`src/rtl/mac_table_lookup_pkg.sv`:
```
// Shared types and constants for the read side of the switch MAC table.
package mac_table_lookup_pkg;
  localparam int PORT_NUMBER    = 4;
  localparam int MAC_TABLE_SIZE = 8;
  localparam int PORT_W         = $clog2(PORT_NUMBER);
  localparam int MULTICAST_BIT  = 40;

  typedef logic [47:0] mac_addr_t;
  localparam mac_addr_t BROADCAST = 48'hFFFF_FFFF_FFFF;

  typedef logic [PORT_NUMBER-1:0] port_mask_t;
  typedef logic [PORT_W-1:0]      port_idx_t;

  // An entry equal to BROADCAST is an empty slot.
  typedef struct packed {
    mac_addr_t [MAC_TABLE_SIZE-1:0] mac;
  } port_table_t;

  typedef port_table_t [PORT_NUMBER-1:0] switch_table;

  typedef struct packed {
    mac_addr_t mac;
    logic      valid;
  } lookup_req_t;

  function automatic port_mask_t port_bit(input port_idx_t p);
    return port_mask_t'(1) << p;
  endfunction
endpackage

```
`src/rtl/mac_table_lookup_if.sv`:
```
// Per-port lookup request/grant and result bundle between the port logic and the MAC table reader.
interface mac_table_lookup_if
  import mac_table_lookup_pkg::*;
#(
  parameter int MISS_CNT_W = 32
) ();
  lookup_req_t [PORT_NUMBER-1:0] lookup_req;
  port_mask_t                    lookup_ready;
  port_mask_t                    result_valid;
  port_mask_t [PORT_NUMBER-1:0]  result_mask;
  logic [MISS_CNT_W-1:0]         miss_count;

  modport master (
    output lookup_req,
    input  lookup_ready, result_valid, result_mask, miss_count
  );

  modport slave (
    input  lookup_req,
    output lookup_ready, result_valid, result_mask, miss_count
  );
endinterface

```
`src/rtl/mac_table_lookup_rr_arbiter.sv`:
```
// Round-robin arbiter: one-hot combinational grant searched upward from a registered pointer.
module rr_arbiter #(
  parameter  int N     = 4,
  localparam int IDX_W = (N > 1) ? $clog2(N) : 1
) (
  input  logic             clk,
  input  logic             rst,
  input  logic [N-1:0]     i_req,
  input  logic             i_advance,
  output logic [N-1:0]     o_grant,
  output logic [IDX_W-1:0] o_grant_idx,
  output logic             o_any
);
  localparam logic [IDX_W:0]   N_W  = (IDX_W+1)'(N);
  localparam logic [IDX_W-1:0] LAST = IDX_W'(N - 1);

  logic [IDX_W-1:0] r_ptr;
  logic [IDX_W:0]   w_sum;

  always_comb begin
    o_grant     = '0;
    o_grant_idx = '0;
    o_any       = 1'b0;
    w_sum       = '0;
    for (int k = 0; k < N; k++) begin
      w_sum = {1'b0, r_ptr} + (IDX_W+1)'(k);
      if (w_sum >= N_W) w_sum = w_sum - N_W;
      if (!o_any && i_req[w_sum[IDX_W-1:0]]) begin
        o_any       = 1'b1;
        o_grant_idx = w_sum[IDX_W-1:0];
      end
    end
    if (o_any) o_grant[o_grant_idx] = 1'b1;
  end

  always_ff @(posedge clk) begin
    if (rst) begin
      r_ptr <= '0;
    end else if (i_advance && o_any) begin
      r_ptr <= (o_grant_idx == LAST) ? '0 : o_grant_idx + IDX_W'(1);
    end
  end
endmodule

```
`src/rtl/mac_table_lookup.sv`:
```
// MAC table read side: arbitrates per-port destination lookups and returns an egress port mask
// two cycles after each transfer, counting unicast misses.
module mac_table_lookup
  import mac_table_lookup_pkg::*;
#(
  parameter int MISS_CNT_W = 32
) (
  input  logic                clk,
  input  logic                rst,
  input  switch_table         mac_table_in,
  mac_table_lookup_if.slave   lookup
);
  typedef logic [MISS_CNT_W-1:0] miss_cnt_t;

  port_mask_t w_req_valid;
  port_mask_t w_grant;
  port_idx_t  w_grant_idx;
  logic       w_any;
  mac_addr_t  w_req_mac;

  logic       r_vld_p0;
  port_idx_t  r_src_p0;
  mac_addr_t  r_mac_p0;

  port_mask_t w_hit;
  logic       w_is_group;
  port_mask_t w_src_bit;

  port_mask_t                   r_result_valid;
  port_mask_t [PORT_NUMBER-1:0] r_result_mask;
  miss_cnt_t                    r_miss_count;

  // Group or unknown destinations flood; a hit only on the source port drops the frame.
  function automatic port_mask_t egress_mask(input port_mask_t hit, input logic is_group,
                                             input port_mask_t src_bit);
    if (is_group || (hit == '0)) return ~src_bit;
    return hit & ~src_bit;
  endfunction

  function automatic miss_cnt_t sat_inc(input miss_cnt_t c);
    return (&c) ? c : c + MISS_CNT_W'(1);
  endfunction

  // Requests are masked during reset so no grant is issued and ready reads 0.
  always_comb begin
    w_req_valid = '0;
    for (int p = 0; p < PORT_NUMBER; p++) begin
      w_req_valid[p] = lookup.lookup_req[p].valid & ~rst;
    end
  end

  rr_arbiter #(.N(PORT_NUMBER)) u_arb (
    .clk         (clk),
    .rst         (rst),
    .i_req       (w_req_valid),
    .i_advance   (1'b1),
    .o_grant     (w_grant),
    .o_grant_idx (w_grant_idx),
    .o_any       (w_any)
  );

  assign w_req_mac           = lookup.lookup_req[w_grant_idx].mac;
  assign lookup.lookup_ready = w_grant;

  // Stage A -> p0: capture the granted request
  always_ff @(posedge clk) begin
    if (rst) r_vld_p0 <= 1'b0;
    else     r_vld_p0 <= w_any;
  end

  always_ff @(posedge clk) begin
    if (w_any) begin
      r_src_p0 <= w_grant_idx;
      r_mac_p0 <= w_req_mac;
    end
  end

  // Stage B: compare against the table as presented this cycle
  always_comb begin
    w_hit = '0;
    for (int p = 0; p < PORT_NUMBER; p++) begin
      for (int j = 0; j < MAC_TABLE_SIZE; j++) begin
        if ((mac_table_in[p].mac[j] == r_mac_p0) && (mac_table_in[p].mac[j] != BROADCAST)) begin
          w_hit[p] = 1'b1;
        end
      end
    end
  end

  assign w_is_group = r_mac_p0[MULTICAST_BIT];
  assign w_src_bit  = port_bit(r_src_p0);

  // Stage C -> p1: registered result, per-port held mask and miss counter
  always_ff @(posedge clk) begin
    if (rst) begin
      r_result_valid <= '0;
      r_result_mask  <= '0;
      r_miss_count   <= '0;
    end else begin
      r_result_valid <= r_vld_p0 ? w_src_bit : '0;
      if (r_vld_p0) begin
        r_result_mask[r_src_p0] <= egress_mask(w_hit, w_is_group, w_src_bit);
        if (!w_is_group && (w_hit == '0)) r_miss_count <= sat_inc(r_miss_count);
      end
    end
  end

  assign lookup.result_valid = r_result_valid;
  assign lookup.result_mask  = r_result_mask;
  assign lookup.miss_count   = r_miss_count;
endmodule

```
`src/flat_wrapper.sv`:
```
// flat-port wrapper written by rule: the top's interface ports become plain ports
module mac_table_lookup_flat import mac_table_lookup_pkg::*;
#(
  parameter int MISS_CNT_W = 32
)
  (clk, rst, mac_table_in, lookup_lookup_req, lookup_lookup_ready, lookup_result_valid, lookup_result_mask, lookup_miss_count);
  mac_table_lookup_if #(.MISS_CNT_W(MISS_CNT_W)) lookup_i ();
  input  logic clk;
  input  logic rst;
  input  switch_table mac_table_in;
  input wire logic [$bits(lookup_i.lookup_req)-1:0] lookup_lookup_req;
  output wire logic [$bits(lookup_i.lookup_ready)-1:0] lookup_lookup_ready;
  output wire logic [$bits(lookup_i.result_valid)-1:0] lookup_result_valid;
  output wire logic [$bits(lookup_i.result_mask)-1:0] lookup_result_mask;
  output wire logic [$bits(lookup_i.miss_count)-1:0] lookup_miss_count;
  assign lookup_i.lookup_req = lookup_lookup_req;
  assign lookup_lookup_ready = lookup_i.lookup_ready;
  assign lookup_result_valid = lookup_i.result_valid;
  assign lookup_result_mask = lookup_i.result_mask;
  assign lookup_miss_count = lookup_i.miss_count;
  mac_table_lookup #(.MISS_CNT_W(MISS_CNT_W)) u_core (.clk(clk), .rst(rst), .mac_table_in(mac_table_in), .lookup(lookup_i));
endmodule
```
`config.mk`:
```
export PLATFORM = asap7
export DESIGN_NAME = mac_table_lookup_flat
export DESIGN_NICKNAME = d
export VERILOG_FILES = /design/src/rtl/mac_table_lookup_pkg.sv /design/src/rtl/mac_table_lookup_if.sv /design/src/rtl/mac_table_lookup_rr_arbiter.sv /design/src/rtl/mac_table_lookup.sv /design/src/flat_wrapper.sv
export SDC_FILE = /design/constraint.sdc
export NUM_CORES = 2
export LEC_CHECK = 0
export BUFFER_PORTS_ARGS = -buffer_cell BUFx2_ASAP7_75t_R
export CORE_AREA = 0.8 0.8 60.1 60.3
export CORNER = TC
export DETAILED_ROUTE_END_ITERATION = 8
export DIE_AREA = 0 0 60.9 61.1
export SLEW_MARGIN = 20
export SYNTH_ARGS = -nofsm -noshare
export SYNTH_HDL_FRONTEND = slang
export SYNTH_HIERARCHICAL = 1
export SYNTH_MINIMUM_KEEP_SIZE = 0
export SYNTH_SLANG_ARGS = --single-unit
```
`constraint.sdc`:
```
# times in ps, capacitances in fF
create_clock -name clk -period 950 [get_ports clk]
set_input_delay 142.5 -clock clk [delete_from_list [all_inputs] [get_ports clk]]
set_output_delay 142.5 -clock clk [all_outputs]
set_load 10 [all_outputs]
```
==> flow_summary.toml <==
[route]
routed_via_density = 9.60
drt_pass1_iterations = 5
route.top_layer_used = "M7"
route.detailed.wl_per_inst_um = 6.47
m3RoutedLength_mm = 18.6
antenna_violating_nets_post_route = 0
route.final.wire_length_mm = 43.7
via_count = 64800
remaining_drc_errors = 0
detailedRoute.firstIterationViolations = 1523
wire_length_on_m2_mm = 13.9
m4RoutedLength_mm = 6.92

[clock_network]
post_cts.repair.setup_buffers = 0
cts.path.max_buffers = 2
cts_num_sinks = 105
ctsRootBufferMaster = "BUFx16f_ASAP7_75t_R"
cts_tree = "built"
cts.clk_slew.worst_paths_ps = 14
htree_levels = 3
cts_hold_buf = 0
insertion_delay_ps = 56
tritoncts.num_buffers = 9
postCtsResizedCells = 0

[sta]
final_period_minus_worst_setup_slack_ps = 731
clock.fmax_mhz = 1370
setup_tns_ps = 0
grt_setup_unrepaired = "no"
finalSetupViolations = 0
final_critical_path_setup_slack_ps = 219
timing.final.hold_violations = 0
worst_pin_slew_ps = 257
clock-skew-final_ps = 6.72
timing.slew.headroom = 0.197
maxSlewViolCount = 0
layout_worst_path_cycle_share = 0.769

[placement]
place.gp.congestion = 0.681
post-place-ws_ps = 211
portBuffers = 1789
dp.final_hpwl_mm = 37.7

[synthesis]
synth_seq_cells = 105
postSynth.topFlopCell = "DFFHQNx1_ASAP7_75t_R"
fraction_of_registers_with_async_set_or_reset_after_synthesis = 0
yosys_warnings = 34
synth.distinct_cells = 46
post_synth_instance_area_um2 = 567
synth_sequential_area_ratio = 0.0540
synthCells = 4410
syn-mean-instance-area_um2 = 0.129

[global_route]
first_global_vias = 54600
globalRouteOverflowTotal = 0
grt_max_degree = 59
grt_use_total = 0.132
grt_first_pass_wirelength_mm = 52.7

[layout]
layout-area-overhead-vs-synth_pct = 24.9
layout_common_cells = "BUFx2_ASAP7_75t_R (1789), XOR2x2_ASAP7_75t_R (1264), AND4x1_ASAP7_75t_R (764), XNOR2x2_ASAP7_75t_R (297), AND5x1_ASAP7_75t_R (276)"
most_common_cell_after_layout_fill_and_taps_aside = "BUFx2_ASAP7_75t_R"
n_antenna_cell = 0
final_net_count = 7820
post_route_cells_drive_above_1_share = 0.637

[power_and_ir_drop]
p_sw_mw = 1.08
combPwrFrac = 0.792
power_density_mw_per_mm2 = 3220
pwr-share-clk = 0.063
power.switching_fraction = 0.475
cellInternalPower_mw = 1.20
vdd_ir_drop_max_mv = 1.82
seqPwrFrac = 0.145
power.static_leakage_nw = 555

[worst_setup_path]
cp_data_required_time_ps = 991
wp_data_arrival_ps = 772
critical_path_class = "flop to flop"
crit_family = "simple AND/OR/NAND/NOR gates"
worst-path-buf-inv = 1
worst_setup_path_start_kind = "flop"
cp_slowest_cell = "DFFHQNx3_ASAP7_75t_R"
critical-path-top-cell-by-count = "AND4x1_ASAP7_75t_R"
crit_path_max_fanout = 41
crit_path_cell_trace = "BUFx3 > XOR2x2 > AND4x1 > AND4x1 > NAND2x1 > OA33x2 > AND5x1 > AND4x2 > NAND2x2 > OA211x2"
crit_path_max_incr_delay_ps = 119
worst_setup_path_end_kind = "flop"

[floorplan]
pin_count = 1790
rows = 220
initial_core_util = 0.161
die_area_mm2 = 0.00372
die_width_um = 60.9
floorplan.die.height_um = 61.1
fp.coreArea_mm2 = 0.00352

[run_status]
status = "finished, final reports clean"

[job]
max-cap-violations = 0

[worst_hold_path]
hold_path.class = "flop to flop"
[worst reg2reg max path: cells and delay by family (launching register included)]
family / cells / stage delay, ps
simple gates: 6 / 315
buf+inv: 1 / 133
flops: 1 / 119
compound gates: 2 / 80
xor+xnor: 1 / 70
[logic make-up after synthesis]
logic type | share of synthesized area
AND/OR/NAND/NOR | 0.364
XOR/XNOR | 0.444
buffers and inverters | 0.0631
AO/OA/AOI/OAI | 0.0748
flip-flops | 0.0540
other | 0.0000772
[power by group through the flow]
stage	combinational [mW]	clock [mW]	sequential, mW
6_report	1.81	0.144	0.330
3_3_place_gp	1.76	0	0.344
5_1_grt	1.83	0.148	0.339
4_1_cts	1.76	0.144	0.340
2_1_floorplan	1.42	0	0.169
3_5_place_dp	1.75	0	0.344
[layer usage]
metal,GRT usage,vias to the layer above
M1,-,20000
M2,0.256,34100
M3,0.246,8414
M4,0.0779,2141
M5,0.0711,122
M6,0.00433,46
M7,0,-
[metrics by stage]
stage / std cells / cell area [um^2] / utilization / hold WS (ps) / power [mW]
finish: 6753 / 708 / 0.201 / 56.4 / 2.28
global route: 6753 / 708 / 0.201 / 58.0 / 2.32
CTS: 6749 / 707 / 0.201 / 56.5 / 2.24
detailed placement: 6733 / 702 / 0.200 / 56.7 / 2.10
global placement: 6733 / 702 / 0.200 / 56.2 / 2.10
floorplan: 4411 / 567 / - / 53.7 / 1.59
[registers in the layout, summed over array words and instances (netlist names)]
register	flops
u_core/r_mac_p0	48
u_core/r_vld_p0	1
u_core/r_src_p0	2
u_core/u_arb/r_ptr	2
u_core/lookup.miss_count	32
u_core/lookup.result_mask	16
u_core/lookup.result_valid	4
[cell usage after synthesis (7+ instances only)]
| master | count | share of area |
|---|---|---|
| XOR2x2_ASAP7_75t_R | 1264 | 0.36 |
| AND4x1_ASAP7_75t_R | 764 | 0.14 |
| XNOR2x2_ASAP7_75t_R | 297 | 0.084 |
| AND5x1_ASAP7_75t_R | 276 | 0.057 |
| AND3x1_ASAP7_75t_R | 210 | 0.032 |
| NAND2x1_ASAP7_75t_R | 164 | 0.025 |
| AND2x2_ASAP7_75t_R | 132 | 0.020 |
| OR4x1_ASAP7_75t_R | 131 | 0.024 |
| INVx1_ASAP7_75t_R | 130 | 0.010 |
| DFFHQNx1_ASAP7_75t_R | 105 | 0.054 |
| NAND3x1_ASAP7_75t_R | 92 | 0.026 |
| BUFx3_ASAP7_75t_R | 83 | 0.013 |
| OA211x2_ASAP7_75t_R | 77 | 0.016 |
| BUFx6f_ASAP7_75t_R | 73 | 0.019 |
| AO21x1_ASAP7_75t_R | 68 | 0.010 |
| BUFx2_ASAP7_75t_R | 61 | 0.0078 |
| OR3x1_ASAP7_75t_R | 55 | 0.0085 |
| NOR2x1_ASAP7_75t_R | 53 | 0.0082 |
| OR5x1_ASAP7_75t_R | 50 | 0.010 |
| OR2x2_ASAP7_75t_R | 37 | 0.0057 |
| AOI21x1_ASAP7_75t_R | 36 | 0.0074 |
| BUFx4f_ASAP7_75t_R | 34 | 0.0070 |
| NOR3x1_ASAP7_75t_R | 26 | 0.0074 |
| OAI22x1_ASAP7_75t_R | 26 | 0.0067 |
| OAI21x1_ASAP7_75t_R | 25 | 0.0051 |
| OA33x2_ASAP7_75t_R | 22 | 0.0057 |
| AO33x2_ASAP7_75t_R | 18 | 0.0046 |
| BUFx12f_ASAP7_75t_R | 14 | 0.0065 |
| OA21x2_ASAP7_75t_R | 13 | 0.0023 |
| AOI22x1_ASAP7_75t_R | 12 | 0.0031 |
| OA22x2_ASAP7_75t_R | 12 | 0.0031 |
| AO221x1_ASAP7_75t_R | 11 | 0.0028 |
| AOI211x1_ASAP7_75t_R | 7 | 0.0022 |
[layout make-up]
type                    count  area [um^2]
tie cells                   2       0.0875
clock buffers               9         2.89
inverters                 131         5.79
clock inverters             7         1.97
well taps                 662         19.3
flip-flops and latches    105         31.8
repair buffers           1929          145
fillers                 14900         2810
multi-input cells        3908          500
[path summary, 6_finish.rpt]
| kind | slack [ps] | endpoint | cells after the start | startpoint |
|---|---|---|---|---|
| worst max register to register | 219 | u_core/lookup.miss_count[16]$_SDFFE_PP0P_ | 10 | u_core/r_mac_p0[35]$_DFFE_PP_ |
| worst min-delay path | 56 | u_core/lookup.miss_count[0]$_SDFFE_PP0P_ | 1 | u_core/lookup.miss_count[0]$_SDFFE_PP0P_ |
| worst min register to register | 56 | u_core/lookup.miss_count[0]$_SDFFE_PP0P_ | 1 | u_core/lookup.miss_count[0]$_SDFFE_PP0P_ |
| worst max-delay path | 219 | u_core/lookup.miss_count[16]$_SDFFE_PP0P_ | 10 | u_core/r_mac_p0[35]$_DFFE_PP_ |
Note: power is estimated with default switching activity, not from simulation.
